--- config.mk ---
export PLATFORM = asap7
export DESIGN_NAME = keypad_scanner_flat
export DESIGN_NICKNAME = d
export VERILOG_FILES = /design/src/rtl/keypad_scanner_if.sv /design/src/rtl/keypad_scanner.sv /design/src/flat_wrapper.sv
export SDC_FILE = /design/constraint.sdc
export NUM_CORES = 1
export LEC_CHECK = 0
export BUFFER_PORTS_ARGS = -buffer_cell BUFx4_ASAP7_75t_R
export CAP_MARGIN = 20
export CORE_ASPECT_RATIO = 1.4
export CORE_UTILIZATION = 64
export CORNER = TC
export CTS_CLUSTER_SIZE = 12
export DETAILED_ROUTE_END_ITERATION = 8
export HOLD_SLACK_MARGIN = 3.0
export PLACE_DENSITY = 0.9
export SETUP_SLACK_MARGIN = 30.0
export SYNTH_ARGS = -nofsm -noshare
export SYNTH_HDL_FRONTEND = slang
export SYNTH_SLANG_ARGS = --single-unit
--- constraint.sdc ---
# times in ps, capacitances in fF
create_clock -name clk -period 720 [get_ports clk]
set_input_delay 36 -clock clk [delete_from_list [all_inputs] [get_ports clk]]
set_output_delay 36 -clock clk [all_outputs]
set_load 1 [all_outputs]
--- src/rtl/keypad_scanner_if.sv ---
// Key-code handoff between the keypad scanner and the calculator core.
// Latency: none (signal bundle only).
// Backpressure: one-entry buffer; key_code is held while key_valid is high until key_ack.
interface keypad_scanner_if;
    logic [3:0] key_code;
    logic       key_valid;
    logic       key_ack;
    logic       key_held;
    logic       overrun;

    modport master (output key_code, key_valid, key_held, overrun, input key_ack);
    modport slave  (input key_code, key_valid, key_held, overrun, output key_ack);
endinterface

--- src/rtl/keypad_scanner.sv ---
// Scans a 4x4 active-low keypad, debounces per frame, buffers one hex key code.
// Latency: accept is registered on the edge after the column-3 sample of the deciding frame.
// Backpressure: one-entry buffer; a new accept while full is dropped with a one-cycle overrun pulse.
module keypad_scanner #(
    parameter int SCAN_DIV        = 50000,
    parameter int DEBOUNCE_FRAMES = 5
) (
    input  logic             clk,
    input  logic             rst_n,
    input  logic [3:0]       row,
    output logic [3:0]       col,
    keypad_scanner_if.master key
);
    localparam int DW = (SCAN_DIV > 1) ? $clog2(SCAN_DIV) : 1;
    localparam int CW = $clog2(DEBOUNCE_FRAMES + 1);
    localparam logic [DW-1:0] DWELL_LAST = DW'(SCAN_DIV - 1);
    localparam logic [CW-1:0] FRAMES     = CW'(DEBOUNCE_FRAMES);

    typedef enum logic [1:0] {S_IDLE, S_DEBOUNCE, S_PRESSED, S_RELEASE} state_t;

    logic [DW-1:0] dwell;
    logic [1:0]    col_idx;
    logic          sample;
    logic          frame_end;

    logic          acc_any;
    logic          acc_multi;
    logic [3:0]    acc_code;

    logic [3:0]    low;
    logic [2:0]    low_cnt;
    logic [1:0]    low_row;
    logic          tot_any;
    logic          tot_multi;
    logic [3:0]    tot_code;
    logic          is_none;
    logic          is_single;

    state_t        state, state_nxt;
    logic [CW-1:0] cnt, cnt_nxt;
    logic [3:0]    cand, cand_nxt;
    logic          accept;
    logic [3:0]    accept_code;

    assign sample    = (dwell == DWELL_LAST);
    assign frame_end = sample && (col_idx == 2'd3);

    // Dwell counter and column drive; the column register moves together with its index.
    always_ff @(posedge clk) begin
        if (!rst_n) begin
            dwell   <= '0;
            col_idx <= 2'd0;
            col     <= 4'b1110;
        end else if (sample) begin
            dwell   <= '0;
            col_idx <= col_idx + 2'd1;
            col     <= ~(4'b0001 << (col_idx + 2'd1));
        end else begin
            dwell   <= dwell + DW'(1);
        end
    end

    // Merge the current column's sample with the frame so far to classify NONE/SINGLE/MULTI.
    always_comb begin
        low     = ~row;
        low_cnt = 3'($countones(low));
        low_row = 2'd0;
        for (int i = 0; i < 4; i++) begin
            if (low[i]) low_row = 2'(i);
        end
        tot_any   = acc_any | (low_cnt != 3'd0);
        tot_multi = acc_multi | (low_cnt > 3'd1) | (acc_any & (low_cnt != 3'd0));
        tot_code  = acc_any ? acc_code : {low_row, col_idx};
        is_none   = !tot_any;
        is_single = tot_any & !tot_multi;
    end

    // Frame accumulator: collects columns 0..2, cleared once the frame has been judged.
    always_ff @(posedge clk) begin
        if (!rst_n || frame_end) begin
            acc_any   <= 1'b0;
            acc_multi <= 1'b0;
            acc_code  <= 4'h0;
        end else if (sample) begin
            acc_any   <= tot_any;
            acc_multi <= tot_multi;
            acc_code  <= tot_code;
        end
    end

    // Debounce state register.
    always_ff @(posedge clk) begin
        if (!rst_n) begin
            state <= S_IDLE;
            cnt   <= '0;
            cand  <= 4'h0;
        end else begin
            state <= state_nxt;
            cnt   <= cnt_nxt;
            cand  <= cand_nxt;
        end
    end

    // Debounce next-state: one decision per frame; cnt doubles as the release counter.
    always_comb begin
        state_nxt   = state;
        cnt_nxt     = cnt;
        cand_nxt    = cand;
        accept      = 1'b0;
        accept_code = cand;
        if (frame_end) begin
            case (state)
                S_IDLE: begin
                    if (is_single) begin
                        cand_nxt = tot_code;
                        if (FRAMES == CW'(1)) begin
                            state_nxt   = S_PRESSED;
                            accept      = 1'b1;
                            accept_code = tot_code;
                            cnt_nxt     = '0;
                        end else begin
                            state_nxt = S_DEBOUNCE;
                            cnt_nxt   = CW'(1);
                        end
                    end
                end
                S_DEBOUNCE: begin
                    if (is_single && (tot_code == cand)) begin
                        if (cnt + CW'(1) >= FRAMES) begin
                            state_nxt = S_PRESSED;
                            accept    = 1'b1;
                            cnt_nxt   = '0;
                        end else begin
                            cnt_nxt = cnt + CW'(1);
                        end
                    end else if (is_single) begin
                        cand_nxt = tot_code;
                        cnt_nxt  = CW'(1);
                    end else begin
                        state_nxt = S_IDLE;
                        cnt_nxt   = '0;
                    end
                end
                S_PRESSED: begin
                    if (is_none) begin
                        if (FRAMES == CW'(1)) begin
                            state_nxt = S_IDLE;
                            cnt_nxt   = '0;
                        end else begin
                            state_nxt = S_RELEASE;
                            cnt_nxt   = CW'(1);
                        end
                    end
                end
                S_RELEASE: begin
                    if (is_none) begin
                        if (cnt + CW'(1) >= FRAMES) begin
                            state_nxt = S_IDLE;
                            cnt_nxt   = '0;
                        end else begin
                            cnt_nxt = cnt + CW'(1);
                        end
                    end else begin
                        state_nxt = S_PRESSED;
                        cnt_nxt   = '0;
                    end
                end
                default: begin
                    state_nxt = S_IDLE;
                    cnt_nxt   = '0;
                end
            endcase
        end
    end

    // Output buffer: an ack on the accept edge frees the slot so the new code loads without overrun.
    always_ff @(posedge clk) begin
        if (!rst_n) begin
            key.key_code  <= 4'h0;
            key.key_valid <= 1'b0;
            key.key_held  <= 1'b0;
            key.overrun   <= 1'b0;
        end else begin
            key.overrun  <= 1'b0;
            key.key_held <= (state_nxt == S_PRESSED) || (state_nxt == S_RELEASE);
            if (accept) begin
                if (!key.key_valid || key.key_ack) begin
                    key.key_code  <= accept_code;
                    key.key_valid <= 1'b1;
                end else begin
                    key.overrun <= 1'b1;
                end
            end else if (key.key_ack) begin
                key.key_valid <= 1'b0;
            end
        end
    end
endmodule

--- src/flat_wrapper.sv ---
// flat-port wrapper written by rule: the top's interface ports become plain ports
module keypad_scanner_flat 
#(
    parameter int SCAN_DIV        = 50000,
    parameter int DEBOUNCE_FRAMES = 5
)
  (clk, rst_n, row, col, key_key_code, key_key_valid, key_key_held, key_overrun, key_key_ack);
  keypad_scanner_if key_i ();
  input  logic clk;
  input  logic rst_n;
  input  logic [3:0] row;
  output logic [3:0] col;
  output wire logic [$bits(key_i.key_code)-1:0] key_key_code;
  output wire logic [$bits(key_i.key_valid)-1:0] key_key_valid;
  output wire logic [$bits(key_i.key_held)-1:0] key_key_held;
  output wire logic [$bits(key_i.overrun)-1:0] key_overrun;
  input wire logic [$bits(key_i.key_ack)-1:0] key_key_ack;
  assign key_key_code = key_i.key_code;
  assign key_key_valid = key_i.key_valid;
  assign key_key_held = key_i.key_held;
  assign key_overrun = key_i.overrun;
  assign key_i.key_ack = key_key_ack;
  keypad_scanner #(.SCAN_DIV(SCAN_DIV), .DEBOUNCE_FRAMES(DEBOUNCE_FRAMES)) u_core (.clk(clk), .rst_n(rst_n), .row(row), .col(col), .key(key_i));
endmodule
### Yosys cells after proc, flatten, opt, wreduce, memory -nomap -nowiden

Cells that the tools add are included.

| word-level totals | value |
|---|---|
| register bits | 44 |
| latch bits | 0 |
| RAM bits | 0 |
| ROM bits | 0 |
| bits of input ports | 7 |
| output and inout bits | 11 |
| memories kept | 0 |

| operators by class | value |
|---|---|
| add/subtract/negate cells | 6 |
| $mul | 0 |
| div/mod/pow operators | 0 |
| $lt $le $gt $ge | 2 |
| equal/unequal tests | 12 |
| shift operators | 1 |
| mux-type cells | 31 |
| bitwise logic cells | 8 |
| reductions and logical operators | 18 |

Operators with widths:

| cell | number |
|---|---|
| $mux 2 | 10 |
| $add 16x1->16 const B | 1 |
| $eq 16x16->1 const B | 1 |
| $mux 3 | 5 |
| $mux 4 | 3 |
| $pmux 3 s4 | 1 |
| $eq 2x2->1 const B | 5 |
| $mux 1 | 10 |
| $not 4->4 | 2 |
| $pmux 2 s4 | 1 |
| $pmux 4 s2 | 1 |
| $ne 2x2->1 const B | 3 |
| $reduce_and 2->1 | 3 |
| $reduce_and 3->1 | 2 |
| $add 1x1->2 | 2 |
| $eq 4x4->1 | 1 |
| $reduce_bool 2->1 | 2 |
| $shl 1x2->4 const A | 1 |
| $add 3x1->3 const B | 1 |
| $add 3x3->3 | 1 |
| $ge 3x3->1 const B | 1 |
| $gt 3x1->1 const B | 1 |
| $logic_not 1->1 | 3 |
| $logic_or 1x1->1 | 3 |
| other kinds (10) | 14 |

### Depth between registers and ports, before layout

Gate-level depths: netlist of run 1.

| depth | value |
|---|---|
| word-level depth | 14 |
| depth in mapped cells | 10 |
| gate-level depth less buffers | 7 |

### Least setup slack after synthesis of run 1

Ideal clock, no wire load.

| path | value |
|---|---|
| kind | reg2reg |
| from | reg u_core.dwell[1] |
| to | reg, netlist name u_core.key.key_code[3] |
| setup time | 20.1 ps |
| arrival time | 356.7 ps |
| required time | 699.9 ps |
| slack | 343.2 ps |
| stages on the path, launching flop included | 10 |
| path buffers | 2 |
| cells stage by stage | DFFHQNx1 OR4x1 OR4x1 OR5x1 BUFx3 OR4x1 OR4x1 BUFx6f NAND2x1 OA211x2 |

| between the ends | value |
|---|---|
| cells in the longest elaborated chain, start to end | 4 |

Ends and longest elaborated chain:

| what | line | source |
|---|---|---|
| start, declared | keypad_scanner.sv:21 | `logic [DW-1:0] dwell;` |
| start signal, assigned | keypad_scanner.sv:59 | `dwell <= dwell + DW'(1);` |
| $eq 16x16->1 | keypad_scanner.sv:45 | `assign sample = (dwell == DWELL_LAST);` |
| $logic_and 1x1->1 | keypad_scanner.sv:46 | `assign frame_end = sample && (col_idx == 2'd3);` |
| $mux 1 | keypad_scanner.sv:111 | `if (frame_end) begin` |
| $reduce_and 2->1 (no source line) | -- |  |

Every way passes these cells.
A chain may end at the register's enable or synchronous reset.

### Final worst setup path of run 1

| path | value |
|---|---|
| from | reg u_core.dwell[0] |
| to | reg, netlist name u_core.key.key_code[0] |

| between the ends | value |
|---|---|
| cells in the longest elaborated chain, start to end | 4 |

Ends and longest elaborated chain:

| what | line |
|---|---|
| $eq 16x16->1 | keypad_scanner.sv:45 |
| $logic_and 1x1->1 | keypad_scanner.sv:46 |
| $mux 1 | keypad_scanner.sv:111 |
| $reduce_and 2->1 (no source line) | -- |

Every way passes these cells.

==> results of run 1 <==
[routing by layer]
| layer | GRT usage [%] | vias up | share of wire, % |
|---|---|---|---|
| M7 | 0 | - | 0 |
| M5 | 2.34 | 0 | 2.3 |
| M6 | 0 | 0 | 0 |
| M3 | 18.5 | 78 | 56 |
| M2 | 14.6 | 1200 | 36 |
| M4 | 1.93 | 17 | 5.0 |
| M1 | - | 904 | - |
[final timing paths]
kind | slack (ps) | end | cells past startpoint
worst min-delay path | 14 | u_core.col[2]$_SDFFE_PN1P_ | 2
worst max-delay path | 307 | u_core.key.key_code[0]$_SDFFE_PN0P_ | 7
worst max register to register | 307 | u_core.key.key_code[0]$_SDFFE_PN0P_ | 7
worst min register to register | 56 | u_core.acc_multi$_SDFFE_PP0P_ | 1
[flip-flops by register name, summed over array words and instances (netlist names), 2 cells and up]
| signal | cells |
|---|---|
| u_core.key.key_code | 4 |
| u_core.dwell | 16 |
| u_core.acc_code | 4 |
| u_core.col_idx | 2 |
| u_core.cnt | 3 |
| u_core.col | 4 |
| u_core.accept_code | 4 |
[layout by cell type, fill, tap and decap left out, drive strengths merged, types with 2 or more instances in the layout]
cell    synthesis  layout
AND5            2       2
OA31            3       3
DFFHQN         43      43
AO21            9       9
OA21           12      12
INV            34      35
AOI21           2       2
AND2           19      19
AO221           2       2
OR2             9       9
BUF            11      23
NOR3            3       3
OAI21           5       5
OR3             8       8
AND4            2       2
NAND2          24      24
OR5             3       3
NOR2           12      12
OA211          14      14
XNOR2           5       5
OR4             6       6
XOR2            4       4
AND3           25      25
[worst register-to-register path, stage delays in order (launching register included)]
cell and delay (ps):
DFFHQNx1_ASAP7_75t_R 83, OR4x1_ASAP7_75t_R 54, OR4x1_ASAP7_75t_R 44, OR5x1_ASAP7_75t_R 62, OR4x1_ASAP7_75t_R 45, OR4x1_ASAP7_75t_R 65
NAND2x1_ASAP7_75t_R 20, OA211x2_ASAP7_75t_R 29
[logic make-up (layout without fill, tap and decap cells)]
kind of cell | count (synthesis) | count (layout) | synth area share (%)
and+or+nand+nor | 113 | 113 | 31.6
AOI/OAI and AO/OA | 50 | 50 | 17.9
adders and majority gates | 1 | 1 | 0.400
DFF | 43 | 43 | 38.2
buffers and inverters | 45 | 58 | 7.47
xor gates and xnor gates | 9 | 9 | 4.40
[power breakdown]
part / switching (mW) / total [mW] / internal, mW
Sequential: 0.000846 / 0.0714 / 0.0705
Clock: 0.0219 / 0.0309 / 0.00908
Combinational: 0.00376 / 0.00753 / 0.00375
[per-stage QoR]
| step | power (mW) | hold WS (ps) |
|---|---|---|
| floorplan | 0.0808 | 50.3 |
| global placement | 0.0820 | 57.8 |
| detailed placement | 0.0821 | 57.3 |
| CTS | 0.110 | 13.1 |
| global route | 0.112 | 12.9 |
| finish | 0.110 | 14.3 |
[area by class of cell]
| cell class | count | area, um^2 |
|---|---|---|
| fill | 256 | 14.3 |
| multi-input combinational | 173 | 17.8 |
| clock inverter | 1 | 0.0729 |
| inverter | 34 | 1.49 |
| clock buffer | 6 | 0.437 |
| tap | 62 | 1.81 |
| sequential | 43 | 12.5 |
| timing repair buffer | 17 | 1.74 |
==> flow_summary.html, run 1 <==
<table>
<tr><th>Metric</th><th>Value</th></tr>
<tr><th colspan="2">Die</th></tr>
<tr><td>Area of the core</td><td>50.2 um^2</td></tr>
<tr><td>Vertical extent of the die</td><td>10.5 um</td></tr>
<tr><td>Starting density of the core</td><td>65.4%</td></tr>
<tr><td>FP Rows</td><td>31</td></tr>
<tr><td>IO Count</td><td>18</td></tr>
<tr><td>Die outline width</td><td>8.05 um</td></tr>
<tr><td>Die ar.</td><td>84.3 um^2</td></tr>
<tr><th colspan="2">Clocking</th></tr>
<tr><td>Number of buffers inserted during clock tree synthesis</td><td>5</td></tr>
<tr><td>CTS H-Tree Depth</td><td>2</td></tr>
<tr><td>Post-CTS setup buffer count</td><td>0</td></tr>
<tr><td>Resized Gates After CTS</td><td>0</td></tr>
<tr><td>Hold-fix buffers, CTS</td><td>0</td></tr>
<tr><td>CTS tree</td><td>done</td></tr>
<tr><td>Worst skew pair latency</td><td>54 ps</td></tr>
<tr><td>Clock sink count</td><td>43</td></tr>
<tr><td>Clock transition at the register clock pins on the worst setup and hold paths after CTS</td><td>39 ps</td></tr>
<tr><td>Master cell of the clock root buffer</td><td>BUFx2_ASAP7_75t_R</td></tr>
<tr><td>Maximum buffer depth of the clock tree</td><td>2</td></tr>
<tr><th colspan="2">Global routing</th></tr>
<tr><td>First-pass GRT wire length</td><td>864 um</td></tr>
<tr><td>Total congestion overflow</td><td>0</td></tr>
<tr><td>Vias in the first global route</td><td>2068</td></tr>
<tr><td>Largest net degree at the start of global routing</td><td>29</td></tr>
<tr><td>Global-route total usage across every layer</td><td>7.78%</td></tr>
<tr><th colspan="2">Outcome</th></tr>
<tr><td>Status</td><td>completed</td></tr>
<tr><th colspan="2">Logic synthesis</th></tr>
<tr><td>Area share of the leading cell type in the synthesized netlist</td><td>38.2%</td></tr>
<tr><td>Mean instance size in the synthesized netlist</td><td>0.126 um^2</td></tr>
<tr><td>Area of the mapped netlist</td><td>32.8 um^2</td></tr>
<tr><td>Library cell with the highest instance count after synthesis</td><td>DFFHQNx1_ASAP7_75t_R</td></tr>
<tr><td>Distinct cell type count after synthesis</td><td>29</td></tr>
<tr><td>Most numerous cell types in the synthesized netlist</td><td>DFFHQNx1_ASAP7_75t_R (43), INVx1_ASAP7_75t_R (34), AND3x1_ASAP7_75t_R (25)</td></tr>
<tr><td>Portion of the post-synthesis area used by sequential elements</td><td>38.2%</td></tr>
<tr><td>Flip-flop cell with the highest count after synthesis</td><td>DFFHQNx1_ASAP7_75t_R</td></tr>
<tr><td>Net count of the mapped netlist</td><td>268</td></tr>
<tr><td>Flip-flop and latch count after synthesis</td><td>43</td></tr>
<tr><td>Share of synthesized registers carrying an async set or reset</td><td>0%</td></tr>
<tr><td>Cell types with the largest area share after synthesis</td><td>DFFHQNx1_ASAP7_75t_R (38%), AND3x1_ASAP7_75t_R (6.7%), NAND2x1_ASAP7_75t_R (6.4%)</td></tr>
<tr><td>Count of synthesis-stage warnings from yosys</td><td>1</td></tr>
<tr><td>Count of mapped cells out of synthesis</td><td>261</td></tr>
<tr><td>Library cell occupying the most area in the post-synthesis netlist</td><td>DFFHQNx1_ASAP7_75t_R</td></tr>
<tr><th colspan="2">Drt</th></tr>
<tr><td>1st-pass router iterations</td><td>2</td></tr>
<tr><td>Vias/cell</td><td>6.54</td></tr>
<tr><td>Post-DR wirelength/cell</td><td>1.54 um</td></tr>
<tr><td>Routed wire length on M4</td><td>26 um</td></tr>
<tr><td>M3 wirelength from detailed routing</td><td>289 um</td></tr>
<tr><td>Violation count after the first detailed-route iteration</td><td>47</td></tr>
<tr><td>Number of remaining DRC errors</td><td>0</td></tr>
<tr><td>Detail Route Antenna Nets</td><td>0</td></tr>
<tr><td>Final wirelength</td><td>516 um</td></tr>
<tr><td>Vias post-DR</td><td>2199</td></tr>
<tr><td>Detailed-routing wirelength on M2</td><td>187 um</td></tr>
<tr><th colspan="2">Cells and area</th></tr>
<tr><td>Synthesis-to-layout area growth</td><td>9.43%</td></tr>
<tr><td>Final layout net count</td><td>281</td></tr>
<tr><td>Final core utilization</td><td>71.5%</td></tr>
<tr><td>Cell area after layout</td><td>35.9 um^2</td></tr>
<tr><td>Ratio of cells with drive above 1 in the final layout</td><td>33.2%</td></tr>
<tr><td>Antenna diode count</td><td>0</td></tr>
<tr><td>Post-Layout Cell Count</td><td>336</td></tr>
<tr><th colspan="2">Worst setup path</th></tr>
<tr><td>Worst R2R Start</td><td>u_core.dwell[0]$_SDFF_PP0_</td></tr>
<tr><td>Data arrival time at the worst-slack endpoint</td><td>456 ps</td></tr>
<tr><td>Required time of the critical path</td><td>763 ps</td></tr>
<tr><td>Worst stage delay on the critical path</td><td>83 ps</td></tr>
<tr><td>Top cell by count, worst path</td><td>OR4x1_ASAP7_75t_R</td></tr>
<tr><td>Critical Path, Cell by Cell</td><td>OR4x1, OR4x1, OR5x1, OR4x1, OR4x1, NAND2x1, OA211x2</td></tr>
<tr><td>Cell with the largest stage delay on the worst path</td><td>DFFHQNx1_ASAP7_75t_R</td></tr>
<tr><td>Start point of the critical path</td><td>u_core.dwell[0]$_SDFF_PP0_</td></tr>
<tr><td>Crit Path Category</td><td>flop to flop</td></tr>
<tr><td>Kind of cell adding the most delay to the critical path</td><td>simple AND/OR/NAND/NOR gates</td></tr>
<tr><td>Kind of end point of the critical path</td><td>flop</td></tr>
<tr><td>Buffering stage count on the worst path with inverters included</td><td>0</td></tr>
<tr><td>Highest fanout seen on the critical path</td><td>8</td></tr>
<tr><td>Worst Setup Start Kind</td><td>flop</td></tr>
<tr><th colspan="2">Placed design</th></tr>
<tr><td>DP Wirelength</td><td>392 um</td></tr>
<tr><td>Routability-driven placement congestion ratio</td><td>0.519</td></tr>
<tr><td>Worst slack at placement</td><td>312 ps</td></tr>
<tr><td>Number of buffers inserted by port buffering</td><td>17</td></tr>
<tr><td>Number of placed instances, taps included</td><td>329</td></tr>
<tr><td>Post-detailed-placement cell area</td><td>35.4 um^2</td></tr>
<tr><th colspan="2">STA</th></tr>
<tr><td>Final setup TNS</td><td>0 ps</td></tr>
<tr><td>Final period utilization</td><td>57.3%</td></tr>
<tr><td>Worst slew margin relative to its limit</td><td>49.6%</td></tr>
<tr><td>Transition at the pin with the smallest max-transition slack</td><td>161 ps</td></tr>
<tr><td>Setup violations, final</td><td>0</td></tr>
<tr><td>Worst setup margin</td><td>307 ps</td></tr>
<tr><td>Highest clock rate</td><td>2.42 GHz</td></tr>
<tr><td>Setup repair after global routing missed its margin</td><td>false</td></tr>
<tr><td>Hold Violations, Final</td><td>0</td></tr>
<tr><td>Fin. max-slew vios</td><td>0</td></tr>
<tr><td>Final critical-path required period</td><td>413 ps</td></tr>
<tr><td>Clock skew after layout</td><td>5.79 ps</td></tr>
<tr><th colspan="2">Power</th></tr>
<tr><td>Leakage</td><td>34.1 nW</td></tr>
<tr><td>IR Drop Worst-Case VDD</td><td>0.000989 V</td></tr>
<tr><td>Pwr per Cell Area</td><td>3060 nW/um^2</td></tr>
<tr><th colspan="2">Min path</th></tr>
<tr><td>Hold Crit Start</td><td>rst_n</td></tr>
<tr><td>Worst hold path type</td><td>primary input to flop</td></tr>
<tr><th colspan="2">Job</th></tr>
<tr><td>Count of max-cap constraint violations</td><td>0</td></tr>
</table>
No activity file was read; power rests on OpenSTA's default activity.
==> run 2: changes to the inputs <==
- ABC_AREA: default -> 1
- CORE_UTILIZATION: 64 -> 61
- PLACE_DENSITY: 0.9 -> 0.86
- clock period: 720 -> 400 ps (I/O delays scaled with it)
==> flow_summary.html, run 2 <==
<table>
<tr><th>Metric</th><th>Value</th></tr>
<tr><th colspan="2">Cells and area</th></tr>
<tr><td>Final layout net count</td><td>336 (+20%)</td></tr>
<tr><td>Area of the multi-input gates</td><td>22.4 um^2 (+26%)</td></tr>
<tr><td>Register ranked first by flip-flop count</td><td>u_core.dwell</td></tr>
<tr><td>Max FFs per register</td><td>16 (unchanged)</td></tr>
<tr><td>Antenna diode count</td><td>0 (unchanged)</td></tr>
<tr><td>Most used cells in the layout excluding fill and tap cells</td><td>INVx1_ASAP7_75t_R (51), DFFHQNx1_ASAP7_75t_R (43), NOR2x1_ASAP7_75t_R (33)</td></tr>
<tr><td>Ratio of cells with drive above 1 in the final layout</td><td>26.2% (-7.0 points)</td></tr>
<tr><td>Final core utilization</td><td>68.9% (-2.6 points)</td></tr>
<tr><td>Most frequent standard cell in the layout excluding fill and tap cells</td><td>INVx1_ASAP7_75t_R</td></tr>
<tr><td>Synthesis-to-layout area growth</td><td>9.96%</td></tr>
<tr><td>Fillers</td><td>335 (+31%)</td></tr>
<tr><td>Area used by sequential logic in the layout</td><td>12.5 um^2 (unchanged)</td></tr>
<tr><th colspan="2">Global routing</th></tr>
<tr><td>Routing usage on M3</td><td>20.0% (+1.6 points)</td></tr>
<tr><td>First-pass GRT wire length</td><td>1010 um (+17%)</td></tr>
<tr><td>M2 Resource Use GR</td><td>13.6% (-0.92 points)</td></tr>
<tr><td>Largest net degree at the start of global routing</td><td>17 (-41%)</td></tr>
<tr><td>Vias in the first global route</td><td>2479 (+20%)</td></tr>
<tr><td>Most Used Layer, Global Route</td><td>M3</td></tr>
<tr><td>Total congestion overflow</td><td>0 (unchanged)</td></tr>
<tr><td>Global-route total usage across every layer</td><td>7.99% (+0.21 points)</td></tr>
<tr><td>M4 routing resource usage after global routing</td><td>1.54% (-0.40 points)</td></tr>
<tr><th colspan="2">Die</th></tr>
<tr><td>Starting density of the core</td><td>62.7% (-2.7 points)</td></tr>
<tr><td>IO Count</td><td>18 (unchanged)</td></tr>
<tr><td>Area of the core</td><td>60.5 um^2 (+21%)</td></tr>
<tr><td>FP Rows</td><td>34 (+9.7%)</td></tr>
<tr><td>Die ar.</td><td>98.1 um^2 (+16%)</td></tr>
<tr><td>Die outline width</td><td>8.66 um (+7.6%)</td></tr>
<tr><td>Vertical extent of the die</td><td>11.3 um (+8.2%)</td></tr>
<tr><th colspan="2">Clocking</th></tr>
<tr><td>Master cell of the clock root buffer</td><td>BUFx2_ASAP7_75t_R</td></tr>
<tr><td>Clock sink count</td><td>43 (unchanged)</td></tr>
<tr><td>Post-CTS setup buffer count</td><td>0 (unchanged)</td></tr>
<tr><td>Hold-fix buffers, CTS</td><td>3 (+3)</td></tr>
<tr><td>Clock transition at the register clock pins on the worst setup and hold paths after CTS</td><td>38 ps (about the same)</td></tr>
<tr><td>Resized Gates After CTS</td><td>0 (unchanged)</td></tr>
<tr><td>CTS H-Tree Depth</td><td>2 (unchanged)</td></tr>
<tr><td>Maximum buffer depth of the clock tree</td><td>2 (unchanged)</td></tr>
<tr><td>Number of buffers inserted during clock tree synthesis</td><td>5 (unchanged)</td></tr>
<tr><td>Worst skew pair latency</td><td>55 ps (about the same)</td></tr>
<tr><td>CTS tree</td><td>done</td></tr>
<tr><th colspan="2">STA</th></tr>
<tr><td>Clock skew after layout</td><td>5.74 ps (-0.0460 ps)</td></tr>
<tr><td>Highest clock rate</td><td>3.11 GHz (+28%)</td></tr>
<tr><td>Setup violations, final</td><td>0 (unchanged)</td></tr>
<tr><td>Fin. max-slew vios</td><td>0 (unchanged)</td></tr>
<tr><td>Final setup TNS</td><td>0 ps (unchanged)</td></tr>
<tr><td>Final period utilization</td><td>80.4% (+23 points)</td></tr>
<tr><td>Worst slew margin relative to its limit</td><td>68.2% (+19 points)</td></tr>
<tr><td>Final critical-path required period</td><td>322 ps (-91.0 ps)</td></tr>
<tr><td>Setup repair after global routing missed its margin</td><td>false</td></tr>
<tr><td>Transition at the pin with the smallest max-transition slack</td><td>102 ps (-59.5 ps)</td></tr>
<tr><td>Hold Violations, Final</td><td>0 (unchanged)</td></tr>
<tr><th colspan="2">Placed design</th></tr>
<tr><td>DP Wirelength</td><td>476 um (+22%)</td></tr>
<tr><td>Routability-driven placement congestion ratio</td><td>0.559 (+7.6%)</td></tr>
<tr><td>Number of buffers inserted by port buffering</td><td>17 (unchanged)</td></tr>
<tr><th colspan="2">Worst setup path</th></tr>
<tr><td>Worst Setup Start Kind</td><td>flop</td></tr>
<tr><td>Data arrival time at the worst-slack endpoint</td><td>364 ps (-92 ps)</td></tr>
<tr><td>Crit Path Category</td><td>flop to flop</td></tr>
<tr><td>Highest fanout seen on the critical path</td><td>10 (+2)</td></tr>
<tr><td>Kind of end point of the critical path</td><td>flop</td></tr>
<tr><td>Required time of the critical path</td><td>442 ps (-321 ps)</td></tr>
<tr><th colspan="2">Logic synthesis</th></tr>
<tr><td>Flip-flop cell with the highest count after synthesis</td><td>DFFHQNx1_ASAP7_75t_R</td></tr>
<tr><td>Cell types with the largest area share after synthesis</td><td>DFFHQNx1_ASAP7_75t_R (33%), NOR2x1_ASAP7_75t_R (7.6%), NAND3x1_ASAP7_75t_R (6.3%)</td></tr>
<tr><td>Portion of the post-synthesis area used by sequential elements</td><td>33.1% (-5.2 points)</td></tr>
<tr><td>Count of synthesis-stage warnings from yosys</td><td>1 (unchanged)</td></tr>
<tr><td>Flip-flop and latch count after synthesis</td><td>43 (unchanged)</td></tr>
<tr><td>Area of the mapped netlist</td><td>37.9 um^2 (+16%)</td></tr>
<tr><td>Mean instance size in the synthesized netlist</td><td>0.123 um^2 (-2.0%)</td></tr>
<tr><td>Area share of the leading cell type in the synthesized netlist</td><td>33.1% (-5.2 points)</td></tr>
<tr><td>Share of synthesized registers carrying an async set or reset</td><td>0% (unchanged)</td></tr>
<tr><td>Count of mapped cells out of synthesis</td><td>308 (+18%)</td></tr>
<tr><td>Most numerous cell types in the synthesized netlist</td><td>INVx1_ASAP7_75t_R (51), DFFHQNx1_ASAP7_75t_R (43), NOR2x1_ASAP7_75t_R (33)</td></tr>
<tr><td>Library cell occupying the most area in the post-synthesis netlist</td><td>DFFHQNx1_ASAP7_75t_R</td></tr>
<tr><td>Library cell with the highest instance count after synthesis</td><td>INVx1_ASAP7_75t_R</td></tr>
<tr><td>Distinct cell type count after synthesis</td><td>30 (+3.4%)</td></tr>
<tr><td>Net count of the mapped netlist</td><td>315 (+18%)</td></tr>
<tr><th colspan="2">Drt</th></tr>
<tr><td>Number of remaining DRC errors</td><td>0 (unchanged)</td></tr>
<tr><td>Post-DR wirelength/cell</td><td>1.49 um (-3.0%)</td></tr>
<tr><td>Detail Route Antenna Nets</td><td>0 (unchanged)</td></tr>
<tr><td>1st-pass router iterations</td><td>3 (+1)</td></tr>
<tr><td>Violation count after the first detailed-route iteration</td><td>32 (-32%)</td></tr>
<tr><td>Vias/cell</td><td>5.96 (-8.9%)</td></tr>
<tr><td>Final wirelength</td><td>590 um (+14%)</td></tr>
<tr><td>Vias post-DR</td><td>2362 (+7.4%)</td></tr>
<tr><th colspan="2">Job</th></tr>
<tr><td>Count of max-cap constraint violations</td><td>0 (unchanged)</td></tr>
<tr><th colspan="2">Outcome</th></tr>
<tr><td>Status</td><td>completed</td></tr>
<tr><th colspan="2">Power</th></tr>
<tr><td>Logic gate share of total power</td><td>8.8% (+1.9 points)</td></tr>
<tr><td>Fraction of power consumed by sequential logic</td><td>63.9% (-1.1 points)</td></tr>
<tr><td>Part of the total power dissipated in the clock network</td><td>27.3% (-0.9 points)</td></tr>
<tr><td>Pwr per Cell Area</td><td>4780 nW/um^2 (+56%)</td></tr>
<tr><td>Leakage</td><td>38.0 nW (+11%)</td></tr>
<tr><td>Fraction of power spent switching nets</td><td>25.7% (+1.6 points)</td></tr>
<tr><td>Internal power of the cells</td><td>148 uW (+78%)</td></tr>
<tr><td>IR Drop Worst-Case VDD</td><td>0.00119 V (+20%)</td></tr>
<tr><td>Switching power</td><td>51.2 uW (+94%)</td></tr>
<tr><th colspan="2">Min path</th></tr>
<tr><td>Worst hold path type</td><td>primary input to flop</td></tr>
</table>
## run 2: cell types whose count changed in the layout (fill, tap and decap cells not counted), moves of 7 or more
cell                 before  now
NAND3x1_ASAP7_75t_R       0   15
AO21x1_ASAP7_75t_R        9   17
NOR2x2_ASAP7_75t_R        0    9
OA211x2_ASAP7_75t_R      14    2
OAI21x1_ASAP7_75t_R       5   14
NOR2x1_ASAP7_75t_R       12   33
AND3x1_ASAP7_75t_R       25   18
INVx1_ASAP7_75t_R        34   51
AOI21x1_ASAP7_75t_R       2   14
## run 2: through the flow
| step | instance area (um^2) | hold slack [ps] | setup slack, ps | power, mW | instances |
|---|---|---|---|---|---|
| 2_1_floorplan | 37.9 | 34.7 | 118 | 0.147 | 308 |
| 3_3_place_gp | 41.0 | 52.9 | 85.0 | 0.150 | 387 |
| 3_5_place_dp | 41.0 | 53.2 | 83.1 | 0.151 | 387 |
| 4_1_cts | 41.7 | 16.2 | 80.4 | 0.200 | 396 |
| 5_1_grt | 41.7 | 15.8 | 61.7 | 0.204 | 396 |
| 6_report | 41.7 | 17.6 | 78.3 | 0.199 | 396 |
## run 2: power groups by stage
stage / Clock, mW / Combinational [mW] / Sequential, mW
floorplan: 0 / 0.0138 / 0.133
global placement: 0 / 0.0172 / 0.133
detailed placement: 0 / 0.0173 / 0.133
CTS: 0.0545 / 0.0176 / 0.128
global route: 0.0577 / 0.0184 / 0.127
finish: 0.0543 / 0.0175 / 0.127
## run 2: cell families after synthesis
logic type	count (synthesis)	synth area share (%)
buffers and inverters	60	8.00
AOI/OAI and AO/OA	61	17.4
DFF	43	33.1
and+or+nand+nor	139	39.3
xor gates and xnor gates	5	2.19
## run 2: worst max-delay path: stages (launching register included)
cell and delay, ps:
DFFHQNx1_ASAP7_75t_R 80, BUFx3_ASAP7_75t_R 41, AND2x2_ASAP7_75t_R 30, OAI21x1_ASAP7_75t_R 11, NAND2x1_ASAP7_75t_R 15, NOR2x1_ASAP7_75t_R 16
NAND3x1_ASAP7_75t_R 29, NOR2x2_ASAP7_75t_R 24, NAND3x2_ASAP7_75t_R 29, OAI21x1_ASAP7_75t_R 20, NOR2x2_ASAP7_75t_R 12
## run 2: layout make-up
class	count	share of cell area, %
flip-flops and latches	43	30.1
multi-input cells	205	53.6
repair buffers	21	4.90
inverters	53	5.63
well taps	68	4.76
clock buffers	6	1.05
## run 2: path summary, 6_finish.rpt
kind                                from                             endpoint  slack, ps  depth (start not counted)
max          u_core.acc_any$_SDFFE_PP0P_  u_core.key.key_code[0]$_SDFFE_PN0P_         78                         10
min                          key_key_ack    u_core.key.key_valid$_SDFFE_PN0P_         18                          4
max reg2reg  u_core.acc_any$_SDFFE_PP0P_  u_core.key.key_code[0]$_SDFFE_PN0P_         78                         10
min reg2reg   u_core.col[2]$_SDFFE_PN1P_           u_core.col[2]$_SDFFE_PN1P_         52                          1
## run 2: per-layer routing
| layer | vias to the layer above | wire, um |
|---|---|---|
| M1 | 1013 | - |
| M2 | 1266 | 194 |
| M3 | 56 | 351 |
| M4 | 27 | 20 |
| M5 | 0 | 23 |
| M6 | 0 | 0 |
| M7 | - | 0 |
==> run 3: changes to the inputs <==
- clock period: 400 -> 310 ps (I/O delays scaled with it)
==> flow_summary.html, run 3 (synthesized netlist as in run 2, its figures left out) <==
<table>
<tr><th>Metric</th><th>Value</th></tr>
<tr><th colspan="2">Worst setup path</th></tr>
<tr><td>Crit Path Category</td><td>flop to flop</td></tr>
<tr><td>Worst Setup Start Kind</td><td>flop</td></tr>
<tr><td>Worst R2R Start</td><td>u_core.acc_any$_SDFFE_PP0P_</td></tr>
<tr><td>Required time of the critical path</td><td>352 ps (-90 ps)</td></tr>
<tr><td>Path depth of the worst reg2reg path</td><td>10 (unchanged)</td></tr>
<tr><td>Endpoint of the most critical register-to-register path</td><td>u_core.key.key_code[0]$_SDFFE_PN0P_</td></tr>
<tr><td>Highest fanout seen on the critical path</td><td>8 (-2)</td></tr>
<tr><td>Kind of end point of the critical path</td><td>flop</td></tr>
<tr><td>Worst reg2reg setup slack</td><td>22 ps (-56 ps)</td></tr>
<tr><td>Data arrival time at the worst-slack endpoint</td><td>330 ps (-34 ps)</td></tr>
<tr><th colspan="2">Clocking</th></tr>
<tr><td>CTS H-Tree Depth</td><td>2 (unchanged)</td></tr>
<tr><td>Worst skew pair latency</td><td>54 ps (about the same)</td></tr>
<tr><td>Number of buffers inserted during clock tree synthesis</td><td>5 (unchanged)</td></tr>
<tr><td>CTS tree</td><td>done</td></tr>
<tr><td>Maximum buffer depth of the clock tree</td><td>2 (unchanged)</td></tr>
<tr><td>Clock transition at the register clock pins on the worst setup and hold paths after CTS</td><td>37 ps (-2 ps)</td></tr>
<tr><td>Master cell of the clock root buffer</td><td>BUFx2_ASAP7_75t_R</td></tr>
<tr><td>Clock sink count</td><td>43 (unchanged)</td></tr>
<tr><th colspan="2">Cells and area</th></tr>
<tr><td>Max FFs per register</td><td>16 (unchanged)</td></tr>
<tr><td>Ratio of cells with drive above 1 in the final layout</td><td>36.4% (+10 points)</td></tr>
<tr><td>Synthesis-to-layout area growth</td><td>20.6%</td></tr>
<tr><td>Most frequent standard cell in the layout excluding fill and tap cells</td><td>INVx1_ASAP7_75t_R</td></tr>
<tr><td>Antenna diode count</td><td>0 (unchanged)</td></tr>
<tr><td>Fillers</td><td>292 (-13%)</td></tr>
<tr><td>Register ranked first by flip-flop count</td><td>u_core.dwell</td></tr>
<tr><td>Most used cells in the layout excluding fill and tap cells</td><td>INVx1_ASAP7_75t_R (48), DFFHQNx1_ASAP7_75t_R (42), NOR2x1_ASAP7_75t_R (29)</td></tr>
<tr><td>Final layout net count</td><td>368 (+9.5%)</td></tr>
<tr><th colspan="2">STA</th></tr>
<tr><td>Clock skew after layout</td><td>4.78 ps (-0.961 ps)</td></tr>
<tr><td>Final setup TNS</td><td>0 ps (unchanged)</td></tr>
<tr><td>Setup violations, final</td><td>0 (unchanged)</td></tr>
<tr><td>Fin. max-slew vios</td><td>0 (unchanged)</td></tr>
<tr><td>Final critical-path required period</td><td>288 ps (-33.7 ps)</td></tr>
<tr><td>Worst slew margin relative to its limit</td><td>68.3% (+0.11 points)</td></tr>
<tr><td>Transition at the pin with the smallest max-transition slack</td><td>101 ps (-0.352 ps)</td></tr>
<tr><td>Hold_ws</td><td>6.44 ps (-11.2 ps)</td></tr>
<tr><td>Setup repair after global routing missed its margin</td><td>true</td></tr>
<tr><td>Worst setup margin</td><td>22.0 ps (-56.3 ps)</td></tr>
<tr><td>Highest clock rate</td><td>3.47 GHz (+12%)</td></tr>
<tr><td>Hold Violations, Final</td><td>0 (unchanged)</td></tr>
<tr><td>Final period utilization</td><td>92.9% (+12 points)</td></tr>
<tr><th colspan="2">Outcome</th></tr>
<tr><td>Status</td><td>completed</td></tr>
<tr><th colspan="2">Min path</th></tr>
<tr><td>Count of cells along the worst hold path</td><td>4 (unchanged)</td></tr>
<tr><td>Worst Hold Path EP</td><td>u_core.key.overrun$_SDFF_PN0_</td></tr>
<tr><td>Worst hold path type</td><td>primary input to flop</td></tr>
<tr><td>Hold Crit Start</td><td>key_key_ack</td></tr>
<tr><th colspan="2">Placed design</th></tr>
<tr><td>Number of buffers inserted by port buffering</td><td>17 (unchanged)</td></tr>
<tr><td>DP Wirelength</td><td>495 um (+3.9%)</td></tr>
<tr><td>Routability-driven placement congestion ratio</td><td>0.538 (-3.8%)</td></tr>
<tr><td>Worst slack at placement</td><td>13.1 ps (-70.1 ps)</td></tr>
<tr><th colspan="2">Power</th></tr>
<tr><td>Leakage</td><td>45.2 nW (+19%)</td></tr>
<tr><td>Pwr per Cell Area</td><td>5740 nW/um^2 (+20%)</td></tr>
<tr><td>IR Drop Worst-Case VDD</td><td>0.00200 V (+69%)</td></tr>
<tr><th colspan="2">Die</th></tr>
<tr><td>Die ar.</td><td>98.1 um^2 (unchanged)</td></tr>
<tr><td>Starting density of the core</td><td>62.7% (unchanged)</td></tr>
<tr><td>Vertical extent of the die</td><td>11.3 um (unchanged)</td></tr>
<tr><td>Die outline width</td><td>8.66 um (unchanged)</td></tr>
<tr><td>Area of the core</td><td>60.5 um^2 (unchanged)</td></tr>
<tr><td>FP Rows</td><td>34 (unchanged)</td></tr>
<tr><td>IO Count</td><td>18 (unchanged)</td></tr>
<tr><th colspan="2">Drt</th></tr>
<tr><td>Vias post-DR</td><td>2545 (+7.7%)</td></tr>
<tr><td>1st-pass router iterations</td><td>4 (+1)</td></tr>
<tr><td>Violation count after the first detailed-route iteration</td><td>21 (-34%)</td></tr>
<tr><td>Post-DR wirelength/cell</td><td>1.50 um (+0.52%)</td></tr>
<tr><td>Detail Route Antenna Nets</td><td>0 (unchanged)</td></tr>
<tr><td>Number of remaining DRC errors</td><td>0 (unchanged)</td></tr>
<tr><td>Final wirelength</td><td>641 um (+8.6%)</td></tr>
<tr><td>Vias/cell</td><td>5.95 (-0.31%)</td></tr>
<tr><th colspan="2">Global routing</th></tr>
<tr><td>Vias in the first global route</td><td>2411 (-2.7%)</td></tr>
<tr><td>Total congestion overflow</td><td>0 (unchanged)</td></tr>
<tr><td>Global-route total usage across every layer</td><td>8.08% (+0.090 points)</td></tr>
<tr><td>First-pass GRT wire length</td><td>1010 um (-0.59%)</td></tr>
<tr><td>Largest net degree at the start of global routing</td><td>12 (-5)</td></tr>
<tr><th colspan="2">Job</th></tr>
<tr><td>Count of max-cap constraint violations</td><td>0 (unchanged)</td></tr>
</table>
[run 3: worst max-delay path, stage by stage (launching register included)]
cell	delay, ps
DFFHQNx1_ASAP7_75t_R	71
BUFx6f_ASAP7_75t_R	30
AND2x4_ASAP7_75t_R	23
OAI21x1_ASAP7_75t_R	10
NAND2x1_ASAP7_75t_R	15
NOR2x1_ASAP7_75t_R	20
NAND3x2_ASAP7_75t_R	22
NOR2x2_ASAP7_75t_R	19
NAND3x2_ASAP7_75t_R	29
OAI21x1_ASAP7_75t_R	21
NOR2x2_ASAP7_75t_R	12
[run 3: timing repair]
item	in CTS	in global routing
hold buffers	6	0
pin swaps	3	12
setup endpoints to repair	20	25
cloned	0	1
endpoints found under the hold margin	10	0
setup buffers	5	15
gates resized for setup	6	14
[run 3: worst max path at each step]
stage,start,endpoint,slack [ps],cells past startpoint
floorplan,u_core.dwell[0]$_SDFF_PP0_,u_core.key.key_code[0]$_SDFFE_PN0P_,30,9
global placement,u_core.dwell[1]$_SDFF_PP0_,u_core.key.key_code[2]$_SDFFE_PN0P_,20,9
detailed placement,u_core.dwell[1]$_SDFF_PP0_,u_core.key.key_code[0]$_SDFFE_PN0P_,13,9
CTS,u_core.acc_any$_SDFFE_PP0P_,u_core.key.key_code[1]$_SDFFE_PN0P_,20,10
global route,u_core.acc_any$_SDFFE_PP0P_,u_core.key.key_code[0]$_SDFFE_PN0P_,11,10
finish,u_core.acc_any$_SDFFE_PP0P_,u_core.key.key_code[0]$_SDFFE_PN0P_,22,10
[run 3: final cells by class]
class / count / area [um^2] / share of cell area, %
flip-flops and latches: 43 / 12.6 / 27.4
multi-input cells: 205 / 23.3 / 50.9
well taps: 68 / 1.98 / 4.34
inverters: 53 / 2.41 / 5.26
repair buffers: 53 / 5.06 / 11.1
clock buffers: 6 / 0.437 / 0.956
[run 3: through the flow]
stage	total power [mW]	util, %	cell area (um^2)	std cells
CTS	0.258	72.0	43.5	412
global placement	0.195	69.1	41.8	395
detailed placement	0.195	69.1	41.8	395
floorplan	0.190	-	38.0	308
finish	0.263	75.6	45.7	428
global route	0.268	75.6	45.7	428
[run 3: power by group]
group / internal [mW] / switching, mW / total (mW) / leakage (nW)
combinational: 0.0133 / 0.0166 / 0.0299 / 35.3
clock: 0.0198 / 0.0487 / 0.0684 / 0.409
sequential: 0.164 / 0.000814 / 0.164 / 9.45
[run 3: per-layer routing]
layer	part of all wire [%]	up-vias	routed length, um	track usage (%)
M1	-	1073	-	-
M2	32	1366	203	13.4
M3	61	83	391	21.1
M4	4.1	23	26	1.33
M5	3.1	0	20	2.58
M6	0	0	0	0
M7	0	-	0	0
